<file path="config.mk">
export PLATFORM = asap7
export DESIGN_NAME = digit_score_ctrl
export DESIGN_NICKNAME = d
export VERILOG_FILES = /design/src/rtl/digit_score_ctrl.sv
export SDC_FILE = /design/constraint.sdc
export NUM_CORES = 1
export LEC_CHECK = 0
export BUFFER_PORTS_ARGS = -buffer_cell BUFx2_ASAP7_75t_R
export CORE_MARGIN = 1
export CORE_UTILIZATION = 62
export CORNER = TC
export CTS_CLUSTER_SIZE = 24
export DETAILED_ROUTE_END_ITERATION = 10
export PLACE_DENSITY = 0.83
export SLEW_MARGIN = 30
export SYNTH_ARGS = -nofsm -noshare
export SYNTH_HDL_FRONTEND = slang
export SYNTH_SLANG_ARGS = --single-unit
</file>
<file path="constraint.sdc">
# times in ps, capacitances in fF
create_clock -name i_clk -period 1210 [get_ports i_clk]
set_input_delay 181.5 -clock i_clk [delete_from_list [all_inputs] [get_ports i_clk]]
set_output_delay 181.5 -clock i_clk [all_outputs]
set_load 5 [all_outputs]
</file>
<file path="src/rtl/digit_score_ctrl.sv">
// BCD score counter with ripple-carry add, frame-synchronous shadow copy and beam-to-digit mapping.
// Optional build macro LEADING_ZERO_BLANK_EN hides leading zero digits (the LS digit always shows).
module digit_score_ctrl #(
  parameter int NUM_DIGITS = 4,
  parameter int X_ORIGIN   = 0,
  parameter int Y_ORIGIN   = 0
) (
  input  logic       i_clk,
  input  logic       i_rst,
  input  logic       i_inc,
  input  logic [3:0] i_inc_amt,
  input  logic       i_clear,
  input  logic       i_frame_start,
  input  logic [9:0] i_hpos,
  input  logic [9:0] i_vpos,
  output logic       o_busy,
  output logic       o_done,
  output logic       o_overflow,
  output logic [3:0] o_digit,
  output logic       o_digit_valid,
  output logic [1:0] o_dbg_state
);

  localparam int DW = 4 * NUM_DIGITS;
  localparam logic [2:0] LAST_IDX = 3'(NUM_DIGITS - 1);

  typedef enum logic [1:0] {
    S_IDLE = 2'd0,
    S_ADD  = 2'd1,
    S_DONE = 2'd2
  } state_t;

  state_t        state;
  state_t        state_nxt;
  logic [DW-1:0] digits;
  logic [DW-1:0] shadow;
  logic [3:0]    amt;
  logic          carry;
  logic [2:0]    idx;
  logic          pending;
  logic          overflow_q;
  logic          accept_inc;

  // Handshake: i_inc / i_clear are single-cycle requests honoured only in IDLE;
  // anything arriving while busy is dropped, never queued.
  assign accept_inc = (state == S_IDLE) && i_inc && !i_clear;

  assign o_busy      = (state != S_IDLE);
  assign o_done      = (state == S_DONE);
  assign o_overflow  = overflow_q;
  assign o_dbg_state = state;

  always_ff @(posedge i_clk) begin
    if (i_rst) state <= S_IDLE;
    else       state <= state_nxt;
  end

  always_comb begin
    state_nxt = state;
    case (state)
      S_IDLE:  if (accept_inc) state_nxt = S_ADD;
      S_ADD:   if (idx == LAST_IDX) state_nxt = S_DONE;
      S_DONE:  state_nxt = S_IDLE;
      default: state_nxt = S_IDLE;
    endcase
  end

  // One digit of the ripple add; the addend only enters at digit 0.
  logic [3:0] cur_digit;
  logic [3:0] addend;
  logic [4:0] sum;
  logic [4:0] sum_m10;
  logic [3:0] sum_digit;
  logic       sum_carry;

  always_comb begin
    cur_digit = 4'd0;
    for (int i = 0; i < NUM_DIGITS; i++) begin
      if (idx == 3'(i)) cur_digit = digits[i*4 +: 4];
    end
    addend    = (idx == 3'd0) ? amt : 4'd0;
    sum       = {1'b0, cur_digit} + {1'b0, addend} + {4'd0, carry};
    sum_m10   = sum - 5'd10;
    sum_carry = (sum >= 5'd10);
    sum_digit = sum_carry ? sum_m10[3:0] : sum[3:0];
  end

  always_ff @(posedge i_clk) begin
    if (i_rst) begin
      digits     <= '0;
      shadow     <= '0;
      amt        <= 4'd0;
      carry      <= 1'b0;
      idx        <= 3'd0;
      pending    <= 1'b0;
      overflow_q <= 1'b0;
    end else begin
      case (state)
        S_IDLE: begin
          if (i_frame_start) shadow <= digits;
          if (i_clear) begin
            digits     <= '0;
            overflow_q <= 1'b0;
          end else if (i_inc) begin
            amt   <= (i_inc_amt > 4'd9) ? 4'd9 : i_inc_amt;
            idx   <= 3'd0;
            carry <= 1'b0;
          end
        end
        S_ADD: begin
          for (int i = 0; i < NUM_DIGITS; i++) begin
            if (idx == 3'(i)) digits[i*4 +: 4] <= sum_digit;
          end
          carry <= sum_carry;
          idx   <= idx + 3'd1;
          if ((idx == LAST_IDX) && sum_carry) overflow_q <= 1'b1;
          if (i_frame_start) pending <= 1'b1;
        end
        S_DONE: begin
          // Digits are final here, so a deferred (or just-arrived) frame copy is safe.
          if (pending || i_frame_start) shadow <= digits;
          pending <= 1'b0;
        end
        default: ;
      endcase
    end
  end

  // Beam mapping: pos is the digit index under the beam (MS digit leftmost).
  int   hpos_i;
  int   vpos_i;
  int   pos;
  logic in_field;
  logic blank;
  logic [3:0] sel_digit;

  always_comb begin
    hpos_i    = int'({22'd0, i_hpos});
    vpos_i    = int'({22'd0, i_vpos});
    in_field  = (hpos_i >= X_ORIGIN) && (hpos_i < X_ORIGIN + 16 * NUM_DIGITS) &&
                (vpos_i >= Y_ORIGIN) && (vpos_i < Y_ORIGIN + 16);
    pos       = NUM_DIGITS - 1 - ((hpos_i - X_ORIGIN) >>> 4);
    sel_digit = 4'd0;
    for (int i = 0; i < NUM_DIGITS; i++) begin
      if (pos == i) sel_digit = shadow[i*4 +: 4];
    end
  end

`ifdef LEADING_ZERO_BLANK_EN
  logic run_zero;
  always_comb begin
    blank    = 1'b0;
    run_zero = 1'b1;
    for (int i = NUM_DIGITS - 1; i >= 0; i--) begin
      run_zero = run_zero && (shadow[i*4 +: 4] == 4'd0);
      if ((pos == i) && (i != 0) && run_zero) blank = 1'b1;
    end
  end
`else
  assign blank = 1'b0;
`endif

  always_ff @(posedge i_clk) begin
    if (i_rst) begin
      o_digit       <= 4'd0;
      o_digit_valid <= 1'b0;
    end else if (in_field && !blank) begin
      o_digit       <= sel_digit;
      o_digit_valid <= 1'b1;
    end else begin
      o_digit       <= 4'd0;
      o_digit_valid <= 1'b0;
    end
  end

endmodule
</file>
==> results.md, run 1 <==
* Row count at 28
* Setup tns final at 0 ps
* CTS tree: done
* Finished Layout Cells at 382
* IO Count at 39
* Setup Skew at 6.552 ps
* Post-CTS setup buffer count at 0
* Starting Density at 0.6383
* Core ar. at 57.97 um^2
* Antenna cells at 0
* Post-cts gate resize count at 0
* Detail Placement HPWL at 494.5 um
* Reg2reg start: idx[0]
* Asr flop ratio synth at 0
* Placed cell count at 374
* M3 Usage GRT at 0.1754
* GRT overflow at 0
* Slew headroom at 0.3554
* Final Critical Period at 602.1 ps
* Final core utilization at 0.7035
* Later-pin clock latency in the skew report at 59 ps
* CP startpoint kind: flop
* Syn Nets at 332
* Clock root buffer: BUFx2
* Grt M2 use at 0.1888
* Pins Over Slew Limit at 0
* Die Span X at 9.725 um
* CTS Hold Bufs at 0
* Synthesized area at 37.00 um^2
* Critical Path AT at 648 ps
* Hold Fails Final Rpt at 0
* Number of global-route vias before repair at 2403
* Synth Instances at 300
* Routability cong. at 0.5382
* Largest net degree at the start of global routing at 25
* Drt first pass iters at 4
* GRT busiest layer: M2
* Die area at 94.58 um^2
* Setup Crit Path Kind: flop to flop
* Synth Warn # at 1
* CP endpoint kind: flop
* Clk sinks at 49
* Num CTS Buffers at 5
* Fin crit share at 0.4976
* Unique cell type count in the Yosys netlist at 32
* Fmax at 1661 MHz
* CP required at 1256 ps
* Area growth, synth to finish at 10.21%
* Post-synthesis sequential area ratio at 0.3861
* Measured slew at the worst slew-check pin at 206.3 ps
* Crit path launch: idx[0]
* Port Buf Inserts at 30
* Via density at 6.791
* VDD IR max at 0.0006600 V
* Initial DRC count at 96
* Avg WL per Cell at 1.644 um
* Pwr/cell area at 2349 mW/mm^2
* Share of cells above drive strength 1 at 0.3313
* Leak at 0.03566 uW
* Hold crit path type: flop to flop
* Die Y at 9.725 um
* H-tree levels at 2
* DR WL M3 at 317 um
* Routed WL at 628 um
* Final setup viols at 0
* Seq cells post-synth at 49
* Crit-path max FO at 15
* Hold Crit Start: pending
* Main flop type after synthesis: DFFHQNx1
* Routed length on M2 at 239 um
* Maximum Capacitance Violations at 0
* CTS clk-pin slew, worst paths at 48 ps
* Vias at 2594
* Syn Area/Cell at 0.1233 um^2
* Post-route ant nets at 0
* M4 Usage GRT at 0.02488
* RSZ-0062 raised after global routing: false
* Nets@finish at 357
* Max clock buf depth at 2
* Status: completed
* Fill cell count at 327
* GRT Resource Usage Total at 0.08611
* Global-route wire length before repair at 1.080 mm
* M4 Wirelength at 47 um
* DRC errors left at 0
## state kept, by name (all words and copies together) (netlist names)
signal	count
idx	3
amt	4
o_overflow	1
digits	16
shadow	16
o_digit	4
pending	1
carry	1
o_dbg_state	2
o_digit_valid	1
## per-stage QoR
stage | power [uW] | area [um^2] | hold WS (ps) | worst slack (ps)
finish | 95.79 | 40.78 | 69.63 | 607.9
global route | 98.44 | 40.78 | 72.25 | 584.8
CTS | 95.64 | 40.78 | 69.84 | 611.0
detailed placement | 72.82 | 40.02 | 71.98 | 615.9
global placement | 72.32 | 39.73 | 70.77 | 625.4
floorplan | 69.88 | 37.00 | 69.34 | 693.0
## area by class of cell
class	instances	area (um^2)	area share
multi-input cells	192	19.64	0.4816
flip-flops and latches	49	14.29	0.3504
repair buffers	32	2.479	0.06078
inverters	45	1.983	0.04862
well taps	56	1.633	0.04004
clock buffers	7	0.6415	0.01573
clock inverters	1	0.1166	0.002860
## path summary, 6_finish.rpt
| check | endpoint | slack (ps) | cells past startpoint |
|---|---|---|---|
| setup / recovery | digits[9] | 608 | 14 |
| hold / removal | pending | 70 | 2 |
| setup reg to reg | digits[9] | 608 | 14 |
| hold reg to reg | pending | 70 | 2 |
## metal layers
layer,share of wire,vias to the layer above
M7,0,-
M6,0,0
M5,0.037,0
M4,0.075,26
M3,0.50,120
M2,0.38,1384
M1,-,1064
## cell usage in the layout (no fill, tap or decap), drive strengths merged, types with 3 or more instances in the layout
| cell type | instances |
|---|---|
| NOR2 | 12 |
| OAI21 | 4 |
| BUF | 39 |
| AOI21 | 5 |
| AO32 | 3 |
| AND3 | 18 |
| OR3 | 17 |
| OR2 | 4 |
| OA21 | 11 |
| AND2 | 8 |
| AO21 | 16 |
| INV | 46 |
| AND4 | 6 |
| OA22 | 3 |
| FA | 3 |
| OA211 | 33 |
| OR4 | 3 |
| DFFHQN | 49 |
| NAND2 | 38 |
## synthesized netlist by cell type (2+ instances only)
| cell | n | share of area |
|---|---|---|
| AND2x2 | 8 | 0.019 |
| AND3x1 | 17 | 0.040 |
| AND4x1 | 6 | 0.017 |
| AO21x1 | 15 | 0.035 |
| AO32x1 | 3 | 0.0095 |
| AOI21x1 | 5 | 0.016 |
| BUFx2 | 13 | 0.026 |
| DFFHQNx1 | 49 | 0.39 |
| FAx1 | 3 | 0.017 |
| INVx1 | 44 | 0.052 |
| NAND2x1 | 38 | 0.090 |
| NOR2x1 | 11 | 0.026 |
| OA211x2 | 33 | 0.10 |
| OA21x2 | 11 | 0.030 |
| OA22x2 | 3 | 0.012 |
| OAI21x1 | 4 | 0.013 |
| OR2x2 | 4 | 0.0095 |
| OR3x1 | 16 | 0.038 |
| OR4x1 | 3 | 0.0083 |
| XNOR2x2 | 2 | 0.0087 |
## cells by family (layout without fill, tap and decap cells)
kind of cell             after synthesis  count (layout)  share of synthesized area
flip-flops                            49              49                     0.3861
AO/OA/AOI/OAI                         78              78                     0.2372
buffers and inverters                 59              85                    0.08314
XOR/XNOR                               3               3                    0.01300
adder cells (fa/ha/maj)                3               3                    0.01655
AND/OR/NAND/NOR                      108             108                     0.2640
## power breakdown
| group | switching (uW) | internal (uW) |
|---|---|---|
| Sequential | 2.27 | 50.6 |
| Clock | 16.0 | 9.10 |
| Combinational | 9.31 | 8.50 |
## worst max-delay path, cell delays in order (launching register included)
cell and delay [ps]:
DFFHQNx1 114, NOR2x2 37, AO32x1 40, AO21x1 29
FAx1 44, NOR2x1 30, OA21x2 30, OA21x2 24
AOI21x1 16, FAx1 95, OR3x1 43, INVx1 10
AO21x1 15, AO21x1 28, OA211x2 31
(Power assumes the default switching activity.)
==> inputs of run 2 (changes only) <==
CORE_UTILIZATION = 58   (was 62)
PLACE_DENSITY = 0.79   (was 0.83)
clock period = 570 ps   (was 1210 ps; I/O delays follow)
==> results.md, run 2 (synthesis gave the netlist of run 1 again) <==
* Status: completed
* Final setup viols at 0
* Fmax at 1836 MHz
* Hold crit path type: primary input to flop
* Final Critical Period at 544.7 ps
* Die Span X at 9.987 um
* Fill cell count at 352
* Area of the multi-input gates at 19.64 um^2
* Global-route wire length before repair at 1.026 mm
* Vias at 2646
* Antenna cells at 0
* Routability cong. at 0.5316
* Later-pin clock latency in the skew report at 59 ps
* CP endpoint kind: flop
* Fin crit share at 0.9555
* Maximum Capacitance Violations at 0
* Critical Path AT at 591 ps
* Routed WL at 628 um
* CTS clk-pin slew, worst paths at 45 ps
* Switching Share at 0.2710
* Sequential share of power at 0.522
* Setup Crit Path Kind: flop to flop
* Setup tns final at 0 ps
* Die Y at 9.987 um
* Internal power at 156.1 uW
* Num CTS Buffers at 5
* Clk network pwr share at 0.297
* Slew headroom at 0.3738
* Nets@finish at 362
* Comb power frac at 0.181
* Port Buf Inserts at 30
* Hold Fails Final Rpt at 0
* Clk sinks at 49
* Largest net degree at the start of global routing at 41
* Final Hold Slack at 51.14 ps
* Net Sw Power at 58.03 uW
* Share of cells above drive strength 1 at 0.3505
* Clock root buffer: BUFx2
* Row count at 29
* Drt first pass iters at 4
* Area growth, synth to finish at 11.98%
* Setup Skew at 7.063 ps
* Starting Density at 0.5954
* CP required at 616 ps
* Most frequent cells in the layout: DFFHQNx1 (47), INVx1 (43), NAND2x1 (38), BUFx2 (35), OA211x2 (33)
* Initial DRC count at 79
* Detail Placement HPWL at 487.3 um
* IO Count at 39
* GRT overflow at 0
* Via density at 6.802
* Leak at 0.03709 uW
* Top flop regs: digits: 16 flops, shadow: 16 flops
* Measured slew at the worst slew-check pin at 200.4 ps
* Commonest non-fill, non-tap cell in the layout: DFFHQNx1
* Core ar. at 62.15 um^2
* Register Area at 14.32 um^2
* GRT Resource Usage Total at 0.08031
* CTS tree: done
* Pwr/cell area at 5168 mW/mm^2
* VDD IR max at 0.001699 V
* Crit-path max FO at 7
* DRC errors left at 0
* Pins Over Slew Limit at 0
* Avg WL per Cell at 1.614 um
* Die area at 99.74 um^2
* H-tree levels at 2
* Number of global-route vias before repair at 2421
* RSZ-0062 raised after global routing: false
* CP startpoint kind: flop
* Max clock buf depth at 2
* Post-route ant nets at 0
[run 2: repair_timing]
item | CTS | global route
setup buffers | 0 | 2
resized for setup | 0 | 2
hold buffers | 0 | 0
endpoints found under the setup margin | 0 | 12
[run 2: path summary, 6_finish.rpt]
kind	depth (start not counted)	to	slack, ps	from
worst max-delay path	15	digits[13]	25	idx[1]
worst min-delay path	2	digits[0]	51	i_rst
worst max register to register	15	digits[13]	25	idx[1]
worst min register to register	2	pending	69	pending
[run 2: layer usage]
| layer | global-route usage | routed length [um] |
|---|---|---|
| M7 | 0 | 0 |
| M6 | 0 | 0 |
| M5 | 0.02614 | 23 |
| M4 | 0.02712 | 63 |
| M3 | 0.1598 | 306 |
| M2 | 0.1774 | 234 |
[run 2: power by group through the flow]
stage / clock, uW / sequential (uW) / combinational (uW)
6_report: 63.7 / 112 / 38.7
4_1_cts: 63.8 / 112 / 38.6
2_1_floorplan: 0 / 115 / 33.0
3_3_place_gp: 0 / 116 / 38.2
3_5_place_dp: 0 / 116 / 38.5
5_1_grt: 66.8 / 112 / 40.7
[run 2: layout make-up]
type	count	area share
clock inverters	1	0.001759
well taps	58	0.04082
multi-input cells	192	0.4740
inverters	45	0.04821
clock buffers	7	0.02217
flip-flops and latches	49	0.3455
repair buffers	37	0.06756
[run 2: metrics by stage]
step                utilization  total power (uW)  setup WS [ps]  instances  cell area [um^2]
floorplan                     -             148.3          53.04        300             37.00
global placement         0.6472             154.5          15.14        379             40.23
detailed placement       0.6472             154.8          10.61        379             40.23
CTS                      0.6631             214.1          4.171        387             41.22
global route             0.6667             219.4          6.255        389             41.44
finish                   0.6667             214.1          25.34        389             41.44
[run 2: critical path, stage by stage (launching register included)]
cell	delay [ps]
DFFHQNx2	85
AND3x2	37
AO32x1	33
AO21x1	26
FAx1	31
BUFx3	28
AOI21x1	10
OA21x2	19
OA21x2	24
AOI21x1	17
FAx1	93
OR3x1	42
INVx1	9
AO21x1	15
AO21x1	28
OA211x2	31
==> inputs of run 3 (changes only) <==
CELL_PAD_IN_SITES_DETAIL_PLACEMENT = 0   (was default)
CELL_PAD_IN_SITES_GLOBAL_PLACEMENT = 1   (was default)
CORE_UTILIZATION = 45   (was 58)
PLACE_DENSITY = 0.78   (was 0.79)
==> results.md, run 3 (synthesis gave the netlist of run 1 again) <==
* Num CTS Buffers at 5
* Setup Crit Path Kind: flop to flop
* Row count at 33
* Final setup viols at 0
* Internal power at 171.8 uW
* VDD IR max at 0.001921 V
* Slew headroom at 0.3591
* Maximum Capacitance Violations at 0
* Core ar. at 80.35 um^2
* Setup Skew at 5.693 ps
* Clk sinks at 49
* CTS Hold Bufs at 0
* Finished Layout Cells at 398
* Pins Over Slew Limit at 0
* Routability cong. at 0.5069
* Sequential share of power at 0.483
* Measured slew at the worst slew-check pin at 205.1 ps
* Die area at 122.5 um^2
* Nets@finish at 363
* CTS tree: done
* Number of global-route vias before repair at 2510
* Fmax at 1833 MHz
* Area growth, synth to finish at 13.91%
* Initial DRC count at 63
* Commonest non-fill, non-tap cell in the layout: DFFHQNx1
* Placed cell count at 389
* Final Hold Slack at 53.05 ps
* Die Span X at 11.07 um
* Crit-path max FO at 10
* Hold crit path type: primary input to flop
* CP startpoint kind: flop
* Pwr/cell area at 5487 mW/mm^2
* Fill cell count at 451
* Avg WL per Cell at 1.681 um
* DRC errors left at 0
* Clock root buffer: BUFx2
* Hold Fails Final Rpt at 0
* Drt first pass iters at 4
* Critical Path AT at 592 ps
* Setup tns final at 0 ps
* Max clock buf depth at 2
* Fin crit share at 0.9570
* Comb power frac at 0.172
* Top flop regs: digits: 16 flops, shadow: 16 flops
* Leak at 0.03770 uW
* Post-route total power at 231.3 uW
* Finished Cell Area at 42.15 um^2
* Placed inst area at 40.75 um^2
* CP endpoint kind: flop
* CP required at 617 ps
* GRT overflow at 0
* Routed WL at 669 um
* Net Sw Power at 59.45 uW
* Status: completed
* Switching Share at 0.2570
* Port Buf Inserts at 30
* Share of cells above drive strength 1 at 0.3434
* Most frequent cells in the layout: DFFHQNx1 (49), INVx1 (44), NAND2x1 (38), BUFx2 (36), OA211x2 (33)
* Die Y at 11.07 um
* Starting Density at 0.4605
* Post-CTS setup buffer count at 0
* Detail Placement HPWL at 521.7 um
* Vias at 2611
* Largest net degree at the start of global routing at 25
* Final Critical Period at 545.5 ps
* Via density at 6.560
* Later-pin clock latency in the skew report at 59 ps
* Global-route wire length before repair at 1.090 mm
* Post-cts gate resize count at 0
* Clk network pwr share at 0.346
* GRT Resource Usage Total at 0.06862
* CTS clk-pin slew, worst paths at 47 ps
* RSZ-0062 raised after global routing: false
* IO Count at 39
* H-tree levels at 2
* Post-route ant nets at 0
* Antenna cells at 0
run 3: critical path, stage by stage, from the launching register on:
cell	delay [ps]
DFFHQNx1	84
BUFx3	40
OR3x1	34
NAND2x1	14
AO21x1	26
FAx1	35
NOR2x1	24
OA21x2	24
OA21x2	21
AOI21x1	12
FAx1	74
BUFx3	28
OR3x1	30
INVx1	9
AO21x1	15
AO21x1	30
OA211x2	33
run 3: worst paths after layout:
check	from	end	slack, ps	cells after the start
setup / recovery	idx[0]	digits[5]	24	16
hold / removal	i_rst	idx[2]	53	2
setup reg to reg	idx[0]	digits[5]	24	16
hold reg to reg	pending	pending	69	2
run 3: power by group through the flow:
stage          combinational [uW]  sequential, uW  clock (uW)
6_report                     39.7             112        80.0
5_1_grt                      41.7             112        82.5
4_1_cts                      39.3             112        80.1
3_5_place_dp                 39.2             116           0
3_3_place_gp                 38.5             116           0
2_1_floorplan                33.0             115           0
run 3: cell type report:
cell class	count	area [um^2]	area share
clock buffer	8	1.312	0.03113
inverter	45	1.983	0.04704
multi-input combinational	192	19.64	0.4659
sequential	49	14.29	0.3390
tap	66	1.925	0.04566
timing repair buffer	38	3.003	0.07126
run 3: per-layer routing:
metal / up-vias / global-route usage / part of all wire / routed length [um]
M1: 1076 / - / - / -
M2: 1416 / 0.1470 / 0.41 / 273
M3: 97 / 0.1456 / 0.50 / 332
M4: 22 / 0.02201 / 0.066 / 44
M5: 0 / 0.01809 / 0.028 / 19
M6: 0 / 0 / 0 / 0
M7: - / 0 / 0 / 0
run 3: metrics by stage:
stage	setup WS [ps]	util
2_1_floorplan	53.04	-
3_3_place_gp	19.81	0.5035
3_5_place_dp	14.11	0.5072
4_1_cts	9.423	0.5235
5_1_grt	9.876	0.5246
6_report	24.49	0.5246
